**src/rtl/fifo_rd_pkg.sv**
```systemverilog
// ============================================================================
//  Module      : fifo_rd_pkg
//  Description : Shared types and default sizes for the FIFO burst reader.
//  Revision    : 1.0 - initial release
// ============================================================================
`default_nettype none

package fifo_rd_pkg;

    localparam int FIFO_RD_DATA_W    = 8;
    localparam int FIFO_RD_MAX_BURST = 16;

    typedef enum logic [1:0] {
        ST_IDLE  = 2'd0,
        ST_RUN   = 2'd1,
        ST_FLUSH = 2'd2,
        ST_DONE  = 2'd3
    } rd_state_t;

endpackage

`default_nettype wire

```
**src/rtl/fifo_rd_out_stage.sv**
```systemverilog
// ============================================================================
//  Module      : fifo_rd_out_stage
//  Description : Single-entry data/last/valid holding register for the stream.
//  Revision    : 1.0 - initial release
// ============================================================================
`default_nettype none

module fifo_rd_out_stage
    import fifo_rd_pkg::*;
#(
    parameter int DATA_W = FIFO_RD_DATA_W
) (
    input  logic              clk,
    input  logic              rst,
    input  logic              load,
    input  logic              accept,
    input  logic [DATA_W-1:0] load_data,
    input  logic              load_last,
    output logic [DATA_W-1:0] data,
    output logic              last,
    output logic              valid
);

    // A load wins over an accept in the same cycle so the stage sustains one beat per cycle.
    always_ff @(posedge clk) begin
        if (rst) begin
            data  <= '0;
            last  <= 1'b0;
            valid <= 1'b0;
        end else if (load) begin
            data  <= load_data;
            last  <= load_last;
            valid <= 1'b1;
        end else if (accept) begin
            last  <= 1'b0;
            valid <= 1'b0;
        end
    end

endmodule

`default_nettype wire

```
**src/rtl/fifo_burst_reader.sv**
```systemverilog
// ============================================================================
//  Module      : fifo_burst_reader
//  Description : Pops a programmed burst from the FIFO read port onto a
//                valid/ready stream with last marker and done pulse.
//  Revision    : 1.0 - initial release
// ============================================================================
`default_nettype none

module fifo_burst_reader
    import fifo_rd_pkg::*;
#(
    parameter int DATA_W    = FIFO_RD_DATA_W,
    parameter int MAX_BURST = FIFO_RD_MAX_BURST,
    parameter int LEN_W     = $clog2(MAX_BURST + 1)
) (
    input  logic              rclk,
    input  logic              rrst,
    input  logic              start,
    input  logic [LEN_W-1:0]  len,
    input  logic              rempty,
    input  logic [DATA_W-1:0] rdata,
    output logic              rinc,
    output logic [DATA_W-1:0] m_data,
    output logic              m_valid,
    input  logic              m_ready,
    output logic              m_last,
    output logic              busy,
    output logic              done
);

    localparam logic [LEN_W-1:0] MAX_LEN = LEN_W'(MAX_BURST);

    rd_state_t        state;
    logic [LEN_W-1:0] remaining;
    logic             accept;
    logic             last_pop;

    assign accept   = m_valid & m_ready;
    assign last_pop = (remaining == LEN_W'(1));

    // Pop only when the holding register is free or is being drained this cycle.
    assign rinc = !rrst && (state == ST_RUN) && !rempty && (remaining != '0)
                  && (!m_valid || m_ready);

    always_ff @(posedge rclk) begin
        if (rrst) begin
            state     <= ST_IDLE;
            remaining <= '0;
            busy      <= 1'b0;
            done      <= 1'b0;
        end else begin
            case (state)
                ST_IDLE: begin
                    done <= 1'b0;
                    if (start && (len != '0) && (len <= MAX_LEN)) begin
                        remaining <= len;
                        busy      <= 1'b1;
                        state     <= ST_RUN;
                    end
                end
                ST_RUN: begin
                    if (rinc) begin
                        remaining <= remaining - LEN_W'(1);
                        if (last_pop) begin
                            state <= ST_FLUSH;
                        end
                    end
                end
                ST_FLUSH: begin
                    // Only the final beat can still be held here.
                    if (accept && m_last) begin
                        busy  <= 1'b0;
                        done  <= 1'b1;
                        state <= ST_DONE;
                    end
                end
                ST_DONE: begin
                    done  <= 1'b0;
                    state <= ST_IDLE;
                end
                default: begin
                    state <= ST_IDLE;
                end
            endcase
        end
    end

    fifo_rd_out_stage #(
        .DATA_W (DATA_W)
    ) u_out_stage (
        .clk       (rclk),
        .rst       (rrst),
        .load      (rinc),
        .accept    (accept),
        .load_data (rdata),
        .load_last (last_pop),
        .data      (m_data),
        .last      (m_last),
        .valid     (m_valid)
    );

endmodule

`default_nettype wire

```
**config.mk**
```make
export PLATFORM = asap7
export DESIGN_NAME = fifo_burst_reader
export DESIGN_NICKNAME = d
export VERILOG_FILES = /design/src/rtl/fifo_rd_pkg.sv /design/src/rtl/fifo_rd_out_stage.sv /design/src/rtl/fifo_burst_reader.sv
export SDC_FILE = /design/constraint.sdc
export NUM_CORES = 1
export LEC_CHECK = 0
export ABC_CLOCK_PERIOD_IN_PS = 340
export BUFFER_PORTS_ARGS = -buffer_cell BUFx2_ASAP7_75t_R
export CAP_MARGIN = 20
export CORE_MARGIN = 3
export CORE_UTILIZATION = 25
export CORNER = BC
export CTS_CLUSTER_DIAMETER = 30
export DETAILED_ROUTE_END_ITERATION = 16
export GPL_TIMING_DRIVEN = 1
export SETUP_SLACK_MARGIN = 15.0
export SYNTH_ARGS = -nofsm -noshare
export SYNTH_HDL_FRONTEND = slang
export SYNTH_SLANG_ARGS = --single-unit
```
**constraint.sdc**
```tcl
# times in ps, capacitances in fF
create_clock -name rclk -period 340 [get_ports rclk]
set_clock_uncertainty 10 [all_clocks]
set_input_delay 17 -clock rclk [delete_from_list [all_inputs] [get_ports rclk]]
set_output_delay 17 -clock rclk [all_outputs]
set_load 0.5 [all_outputs]
```
==> flow_metrics.env, run 1 <==
export IMPL_dp_cells=190
export IMPL_io_pins=31
export IMPL_required_ps=313
export IMPL_setup_tns_ps=0
export IMPL_yosysSeqAreaShare=0.386
export IMPL_yosysMostFrequentCell="DFFHQNx1"
export IMPL_fmax_mhz=4230
export IMPL_finalWorstSetupSlack_ps=104
export IMPL_fin_nets=170
export IMPL_grt_pass1_vias=1029
export IMPL_path_depth=5
export IMPL_first_pass_iters=4
export IMPL_synth_distinct_cells=27
export IMPL_gp_congestion=0.557
export IMPL_m4_usage=0.0226
export IMPL_drcViolationCount=0
export IMPL_finalCritPeriodShare=0.695
export IMPL_synth_warnings=1
export IMPL_post_drt_wl_per_cell_um=1.72
export IMPL_placementRows=27
export IMPL_synth_nets=130
export IMPL_yosysTopAreaCell="DFFHQNx1"
export IMPL_htree_levels=1
export IMPL_num_antenna_cells=0
export IMPL_post_cts_setup_buffers=0
export IMPL_critPathBufInv=2
export IMPL_cts_tree="built"
export IMPL_cp_start_kind="flop"
export IMPL_gr_usage_all_layers=0.0228
export IMPL_internal_power_mw=0.144
export IMPL_num_vias=1122
export IMPL_slew_headroom=0.743
export IMPL_status="complete, no violations"
export IMPL_dieArea_um2=184
export IMPL_reg2regPathDepth=5
export IMPL_cp_max_fo=12
export IMPL_hp_start="start"
export IMPL_coreArea_um2=54.7
export IMPL_reg2reg_from="remaining[0]"
export IMPL_power_clock_fraction=0.301
export IMPL_grt_pass1_wl_um=533
export IMPL_p_comb_frac=0.225
export IMPL_maxCapViolCount=0
export IMPL_seqPwrFrac=0.474
export IMPL_r2r_setup_slack_ps=129
export IMPL_setup_viol=0
export IMPL_area_growth_syn_to_layout_pct=31.3
export IMPL_cp_arrival_ps=209
export IMPL_clock_latency_ps=35
export IMPL_use_m2=0.0528
export IMPL_fp_dieW_um=13.6
export IMPL_p_sw_frac=0.272
export IMPL_hold_class="in2reg"
export IMPL_clock_path_buffers=2
export IMPL_drive_above_1_share=0.430
export IMPL_initial_core_util=0.262
export IMPL_synth_common_cells="DFFHQNx1, INVx1, AO21x1"
export IMPL_grt_ovfl_total=0
export IMPL_switchingPower_mw=0.0538
export IMPL_post_drt_via_cell_ratio=5.47
export IMPL_cts_clk_slew_worst_paths_ps=27
export IMPL_fillers=272
export IMPL_synth_area_leaders="DFFHQNx1, AO21x1, OA211x2, INVx1, NAND2x1"
export IMPL_holdPathStages=4
export IMPL_grt_busiest_layer="M2"
export IMPL_power_density_nw_per_um2=10500
export IMPL_synth_flop_cell="DFFHQNx1"
export IMPL_ys_async_sr_fraction=0
export IMPL_synth_seq_cells=19
export IMPL_grt_max_degree=14
export IMPL_ir_drop_uv=2480
export IMPL_crit_slowest_cell="DFFHQNx1"
export IMPL_dp_hpwl_um=296
export IMPL_clock_root_buffer="BUFx2"
export IMPL_crit_chain="AND4x1 > NAND2x2 > NAND2x1 > INVx1 > BUFx2"
export IMPL_ant_nets=0
export IMPL_cts_made_buffers=3
export IMPL_rsz0062_at_grt="no"
export IMPL_netlist_area_um2=14.3
export IMPL_cts_resized=0
export IMPL_power_mw=0.198
export IMPL_wl_um=352
export IMPL_place_ws_ps=129
export IMPL_p_leak_nw=11.3
export IMPL_tightest_slew_ps=82.3
export IMPL_criticalPathCategory="reg2out"
export IMPL_final_hold_viol_count=0
export IMPL_io_buffer_count=30
export IMPL_holdPathEnd="busy"
export IMPL_synth_avg_cell_area_um2=0.128
export IMPL_final_max_slew_viol_count=0
export IMPL_slowest_delay_ps=56
export IMPL_hold_buffers=11
export IMPL_crit_family="simple AND/OR/NAND/NOR gates"
export IMPL_syn_inst=112
export IMPL_cts_sinks=19
export IMPL_period_minus_slack_ps=236
export IMPL_critPathCaptureType="primary output"
export IMPL_worstReg2RegEnd="remaining[3]"
export IMPL_yosys_area_top_type_share=0.386
export IMPL_fin_cells=205
export IMPL_die_y_um=13.6
export IMPL_drtIter0Drc=14
export IMPL_m3_usage=0.0331
placed cells by master, fill, tap and decap left out, drive strengths merged, types with 3 or more instances in the layout:
| cell type | count |
|---|---|
| AND3 | 4 |
| AO21 | 15 |
| AOI21 | 5 |
| BUF | 45 |
| DFFHQN | 19 |
| INV | 19 |
| NAND2 | 9 |
| NOR2 | 4 |
| OA211 | 11 |
| OAI21 | 3 |
cells by family after synthesis:
family / share of synthesized area
and+or+nand+nor: 0.176
AOI/OAI and AO/OA: 0.307
DFF: 0.386
xor gates and xnor gates: 0.0335
buffers and inverters: 0.0976
cell type report:
cell class / count / area, um2 / area share
inverters: 19 / 0.875 / 0.0464
repair buffers: 41 / 2.99 / 0.159
flip-flops and latches: 19 / 5.54 / 0.294
multi-input cells: 68 / 7.41 / 0.393
clock buffers: 4 / 0.452 / 0.0240
well taps: 54 / 1.57 / 0.0836
metrics by stage:
step	area [um2]	util	hold WS (ps)
2_1_floorplan	14.3	-	16.9
3_3_place_gp	17.6	0.321	29.8
3_5_place_dp	17.6	0.321	29.9
4_1_cts	18.8	0.344	1.27
5_1_grt	18.8	0.344	0.825
6_report	18.8	0.344	1.65
power by group through the flow:
stage	logic, mW	clock network (mW)	registers, mW
finish	0.0444	0.0596	0.0937
global route	0.0468	0.0622	0.0940
floorplan	0.0349	0	0.0966
global placement	0.0420	0	0.0970
CTS	0.0448	0.0603	0.0937
detailed placement	0.0421	0	0.0971
how the worst max path moves through the flow:
stage / from / end / slack [ps]
global placement: remaining[0] / remaining[0] / 132
detailed placement: remaining[0] / remaining[0] / 129
CTS: remaining[0] / rinc / 104
floorplan: remaining[0] / remaining[3] / 156
global route: remaining[0] / rinc / 92
finish: remaining[0] / rinc / 104
routing by layer:
layer	wire length [um]	part of all wire
M6	0	0
M3	119	0.34
M5	11	0.031
M2	152	0.43
M7	0	0
M4	69	0.20
sequential cells by signal, indices dropped and copies added, names as in the netlist:
signal,cells
state,2
u_out_stage.last,1
busy,1
u_out_stage.data,8
remaining,5
done,1
u_out_stage.valid,1
worst min-delay path: stages:
cell and delay [ps]:
BUFx2 11, AND3x1 13, NAND2x1 9, AOI21x1 8
No activity file was read; power rests on OpenSTA's default activity.
==> inputs of run 2 (changes only) <==
Settings changed: ABC_CLOCK_PERIOD_IN_PS 340 to 210.
Clock period 340 ps to 210 ps, I/O delays scaled along.
==> run 2 against run 1 <==
  * Sequential cell count unchanged
  * Critical path depth rose by 1
  * Core utilization increased by 4.4 points
  * Global-route usage up 0.15 points
==> flow_metrics.env, run 2 (synthesis results as in run 1) <==
export IMPL_endpoint="remaining[2]"
export IMPL_regArea_um2=5.55
export IMPL_final_common_cell="BUFx2"
export IMPL_setup_tns_ps=0
export IMPL_critPathCaptureType="flop"
export IMPL_area_growth_syn_to_layout_pct=48.0
export IMPL_fp_dieW_um=13.6
export IMPL_period_minus_slack_ps=188
export IMPL_multiInputGateArea_um2=7.42
export IMPL_cts_made_buffers=3
export IMPL_gr_usage_all_layers=0.0243
export IMPL_rsz0062_at_grt="yes"
export IMPL_crit_chain="AND4x2 > NAND2x2 > BUFx3 > AO22x2 > OA211x2 > AOI211x1"
export IMPL_num_vias=1256
export IMPL_wl_um=380
export IMPL_switchingPower_mw=0.0903
export IMPL_ant_nets=0
export IMPL_power_clock_fraction=0.281
export IMPL_io_buffer_count=30
export IMPL_slew_headroom=0.746
export IMPL_slowest_delay_ps=43
export IMPL_dieArea_um2=184
export IMPL_startpoint="remaining[0]"
export IMPL_post_drt_via_cell_ratio=5.37
export IMPL_final_max_slew_viol_count=0
export IMPL_p_leak_nw=13.6
export IMPL_finalCritPeriodShare=0.896
export IMPL_grt_max_degree=14
export IMPL_cts_clk_slew_worst_paths_ps=25
export IMPL_grt_ovfl_total=0
export IMPL_cp_start_kind="flop"
export IMPL_internal_power_mw=0.249
export IMPL_required_ps=225
export IMPL_fin_nets=199
export IMPL_regMostFlops="u_out_stage.data"
export IMPL_top_regs="u_out_stage.data (8), remaining (5), state (2)"
export IMPL_reg2regPathDepth=6
export IMPL_fillers=266
export IMPL_cp_max_fo=7
export IMPL_die_y_um=13.6
export IMPL_clock_latency_ps=34
export IMPL_clock_path_buffers=2
export IMPL_drcViolationCount=0
export IMPL_coreArea_um2=54.7
export IMPL_worstReg2RegEnd="remaining[2]"
export IMPL_power_density_nw_per_um2=16000
export IMPL_grt_pass1_vias=1183
export IMPL_cts_tree="built"
export IMPL_fmax_mhz=5310
export IMPL_seqPwrFrac=0.438
export IMPL_ir_drop_uv=2950
export IMPL_highest_layer="M5"
export IMPL_clock_root_buffer="BUFx2"
export IMPL_grt_pass1_wl_um=577
export IMPL_drive_above_1_share=0.533
export IMPL_drtIter0Drc=15
export IMPL_wl_m3_um=144
export IMPL_hold_class="in2reg"
export IMPL_cp_arrival_ps=203
export IMPL_r2r_setup_slack_ps=22
export IMPL_p_comb_frac=0.281
export IMPL_io_pins=31
export IMPL_final_hold_viol_count=0
export IMPL_htree_levels=1
export IMPL_num_antenna_cells=0
export IMPL_tightest_slew_ps=81.3
export IMPL_reg2reg_from="remaining[0]"
export IMPL_cts_sinks=19
export IMPL_dr_wl_m4_um=62
export IMPL_status="complete, no violations"
export IMPL_maxCapViolCount=0
export IMPL_placementRows=27
export IMPL_largest_reg_flops=8
export IMPL_final_cell_mix="BUFx2, INVx1, DFFHQNx1"
export IMPL_criticalPathCategory="reg2reg"
export IMPL_gp_congestion=0.494
export IMPL_wl_m2_um=165
export IMPL_power_mw=0.339
export IMPL_p_sw_frac=0.266
export IMPL_post_drt_wl_per_cell_um=1.62
export IMPL_dp_hpwl_um=294
export IMPL_initial_core_util=0.262
export IMPL_setup_viol=0
export IMPL_crit_slowest_cell="DFFHQNx1"
export IMPL_first_pass_iters=4
run 2: layer usage:
metal  up-vias  GRT usage
M1         523          -
M2         651     0.0564
M3          75     0.0372
M4           7     0.0224
M5           0    0.00420
M6           0          0
M7           -          0
run 2: how the worst min path moves through the flow:
stage	slack, ps	end	start	cells past startpoint
final	0.9	u_out_stage.last	rrst	4
after global routing	0.6	u_out_stage.last	rrst	4
after CTS	0.2	u_out_stage.last	rrst	4
after detailed placement	23	u_out_stage.data[5]	rdata[5]	2
after global placement	23	u_out_stage.data[7]	rdata[7]	2
after floorplan	10	busy	rrst	2
run 2: layout make-up:
class	count	share of cell area
multi-input cells	68	0.350
well taps	54	0.0742
inverters	19	0.0412
clock buffers	4	0.0213
flip-flops and latches	19	0.262
repair buffers	70	0.252
run 2: stage by stage:
step / cell area, um2 / worst slack (ps) / std cells / utilization / hold WS, ps
5_1_grt: 21.2 / 14.5 / 234 / 0.388 / 0.609
3_3_place_gp: 18.1 / 18.3 / 196 / 0.331 / 23.2
3_5_place_dp: 18.1 / 14.8 / 196 / 0.331 / 23.2
2_1_floorplan: 14.3 / 26.0 / 112 / - / 10.4
6_report: 21.2 / 21.7 / 234 / 0.388 / 0.916
4_1_cts: 21.0 / 16.0 / 231 / 0.383 / 0.211
run 2: power groups by stage:
stage | combinational [mW] | sequential [mW] | clock (mW)
floorplan | 0.0566 | 0.156 | 0
global placement | 0.0739 | 0.155 | 0
detailed placement | 0.0746 | 0.155 | 0
CTS | 0.0949 | 0.149 | 0.0973
global route | 0.0997 | 0.149 | 0.102
finish | 0.0953 | 0.149 | 0.0952
run 2: worst max-delay path, delay by kind of cell, from the launching register on:
kind	cells	cell delay (ps)
and+or+nand+nor	2	41
buffers and inverters	1	15
DFF	1	43
AOI/OAI and AO/OA	3	69
run 2: what timing repair did:
item	in CTS	in global routing
setup buffers	5	2
endpoints found under the hold margin	18	1
pin swaps	3	2
hold buffers	26	1
endpoints found under the setup margin	3	1
gates resized for setup	2	1
==> inputs of run 3 (changes only) <==
Settings changed: ABC_CLOCK_PERIOD_IN_PS 210 to 185, CORE_MARGIN 3 to 0.75.
Clock period 210 ps to 185 ps, I/O delays scaled along.
==> run 3 against run 2 <==
  * Sequential cell count unchanged
  * Via count grew 8.6%
  * Final cell count is 4.7% higher
  * Clock power increased by 16%
  * Register-to-register slack worse by 11 ps
  * First-iteration DRC count increased to 3.3 times the previous value
  * Critical path depth did not move
  * Sequential share of layout area decreased by 1.6 points
  * Largest power group unchanged
  * Highest routed layer unchanged
==> flow_metrics.env, run 3 (synthesis results as in run 1) <==
export IMPL_required_ps=166
export IMPL_final_common_cell="BUFx2"
export IMPL_switchingPower_mw=0.112
export IMPL_die_y_um=9.08
export IMPL_r2r_setup_slack_ps=10
export IMPL_status="complete, no violations"
export IMPL_drcViolationCount=0
export IMPL_p_comb_frac=0.314
export IMPL_htree_levels=1
export IMPL_drtIter0Drc=49
export IMPL_io_buffer_count=30
export IMPL_reg2reg_from="state[1]"
export IMPL_slew_headroom=0.890
export IMPL_post_drt_wl_per_cell_um=1.51
export IMPL_coreArea_um2=55.1
export IMPL_clock_path_buffers=2
export IMPL_placementRows=27
export IMPL_final_cell_mix="BUFx2, BUFx3, DFFHQNx1"
export IMPL_p_sw_frac=0.274
export IMPL_grt_pass1_wl_um=577
export IMPL_rsz0062_at_grt="yes"
export IMPL_top_regs="u_out_stage.data (8), remaining (5), state (2)"
export IMPL_grt_pass1_vias=1329
export IMPL_finalCritPeriodShare=0.988
export IMPL_p_leak_nw=15.4
export IMPL_cts_tree="built"
export IMPL_regMostFlops="u_out_stage.data"
export IMPL_num_antenna_cells=0
export IMPL_fp_dieW_um=9.08
export IMPL_wl_um=370
export IMPL_seqPwrFrac=0.416
export IMPL_maxCapViolCount=0
export IMPL_cp_max_fo=3
export IMPL_internal_power_mw=0.295
export IMPL_startpoint="remaining[1]"
export IMPL_final_area_um2=22.7
export IMPL_criticalPathCategory="reg2out"
export IMPL_worstReg2RegEnd="remaining[3]"
export IMPL_area_growth_syn_to_layout_pct=58.0
export IMPL_post_route_util=0.411
export IMPL_tightest_slew_ps=35.1
export IMPL_num_vias=1364
export IMPL_power_clock_fraction=0.270
export IMPL_gp_congestion=0.558
export IMPL_ir_drop_uv=4470
export IMPL_cts_made_buffers=3
export IMPL_post_drt_via_cell_ratio=5.57
export IMPL_final_max_slew_viol_count=0
export IMPL_clock_root_buffer="BUFx2"
export IMPL_largest_reg_flops=8
export IMPL_grt_ovfl_total=0
export IMPL_placed_area_um2=18.6
export IMPL_holdPathEnd="remaining[0]"
export IMPL_final_hold_viol_count=0
export IMPL_dp_hpwl_um=243
export IMPL_cts_sinks=19
export IMPL_slowest_delay_ps=44
export IMPL_fin_nets=210
export IMPL_setup_viol=0
export IMPL_ant_nets=0
export IMPL_reg2regPathDepth=5
export IMPL_holdPathStages=3
export IMPL_gr_usage_all_layers=0.0558
export IMPL_hold_class="in2reg"
export IMPL_cts_clk_slew_worst_paths_ps=24
export IMPL_dieArea_um2=82.4
export IMPL_grt_max_degree=14
export IMPL_crit_slowest_cell="DFFHQNx1"
export IMPL_fmax_mhz=5470
export IMPL_cp_start_kind="flop"
export IMPL_critPathCaptureType="primary output"
export IMPL_cp_arrival_ps=164
export IMPL_initial_core_util=0.260
export IMPL_whs_ps=1.40
export IMPL_crit_chain="AND4x2 > NAND2x2 > NAND2x1 > BUFx6f > INVx2 > BUFx3"
export IMPL_power_density_nw_per_um2=17900
export IMPL_hp_start="len[0]"
export IMPL_period_minus_slack_ps=183
export IMPL_drive_above_1_share=0.592
export IMPL_io_pins=31
export IMPL_clock_latency_ps=35
export IMPL_first_pass_iters=3
run 3: cell count changes in the layout (fill, tap and decap cells not counted), moves of 2 or more:
cell,delta
INVx1,-2
BUFx6f,+2
BUFx2,-2
INVx2,+2
BUFx3,+10
NAND2x2,+2
run 3: final cells by class:
class / instances / area, um2
Fill cell: 276 / 32.4
Multi-Input combinational cell: 69 / 7.80
Timing Repair Buffer: 80 / 6.37
Sequential cell: 19 / 5.57
Tap cell: 54 / 1.57
Inverter: 19 / 0.904
Clock buffer: 4 / 0.452
run 3: worst max path at each step:
stage / slack [ps] / to
after global placement: 12 / remaining[2]
after CTS: 4 / rinc
after floorplan: 9 / remaining[3]
after detailed placement: 12 / state[0]
after global routing: -1 / rinc
final: 2 / rinc
run 3: power groups by stage:
stage | Sequential, mW | Combinational, mW | Clock (mW)
2_1_floorplan | 0.178 | 0.0656 | 0
3_3_place_gp | 0.175 | 0.0917 | 0
3_5_place_dp | 0.175 | 0.0924 | 0
4_1_cts | 0.169 | 0.112 | 0.111
5_1_grt | 0.170 | 0.133 | 0.114
6_report | 0.169 | 0.128 | 0.110
run 3: critical path, delay by kind of cell (launching register included):
| kind | cells | cell delay [ps] |
|---|---|---|
| DFF | 1 | 44 |
| buffers and inverters | 3 | 29 |
| and+or+nand+nor | 3 | 55 |
run 3: per-layer routing:
metal / vias up / track usage / share of wire / wire, um
M7: - / 0 / 0 / 0
M6: 0 / 0 / 0 / 0
M5: 0 / 0.0233 / 0.032 / 12
M4: 12 / 0.0145 / 0.084 / 31
M3: 72 / 0.115 / 0.51 / 187
M2: 734 / 0.117 / 0.38 / 139
M1: 546 / - / - / -
run 3: metrics by stage:
step	total power [mW]	worst slack, ps	instances	TNS (ps)
after global placement	0.267	12.2	200	0
after floorplan	0.244	9.30	112	0
after CTS	0.392	3.79	237	0
after global routing	0.416	-1.25	245	-1.25
final	0.407	2.22	245	0
after detailed placement	0.268	11.6	200	0
run 3: repair_timing:
action	in CTS	in global routing
gates resized for setup	4	5
hold buffers	26	0
endpoints found under the setup margin	5	13
hold endpoints to repair	18	0
setup buffers	7	7
pin swaps	5	5
cloned	0	1
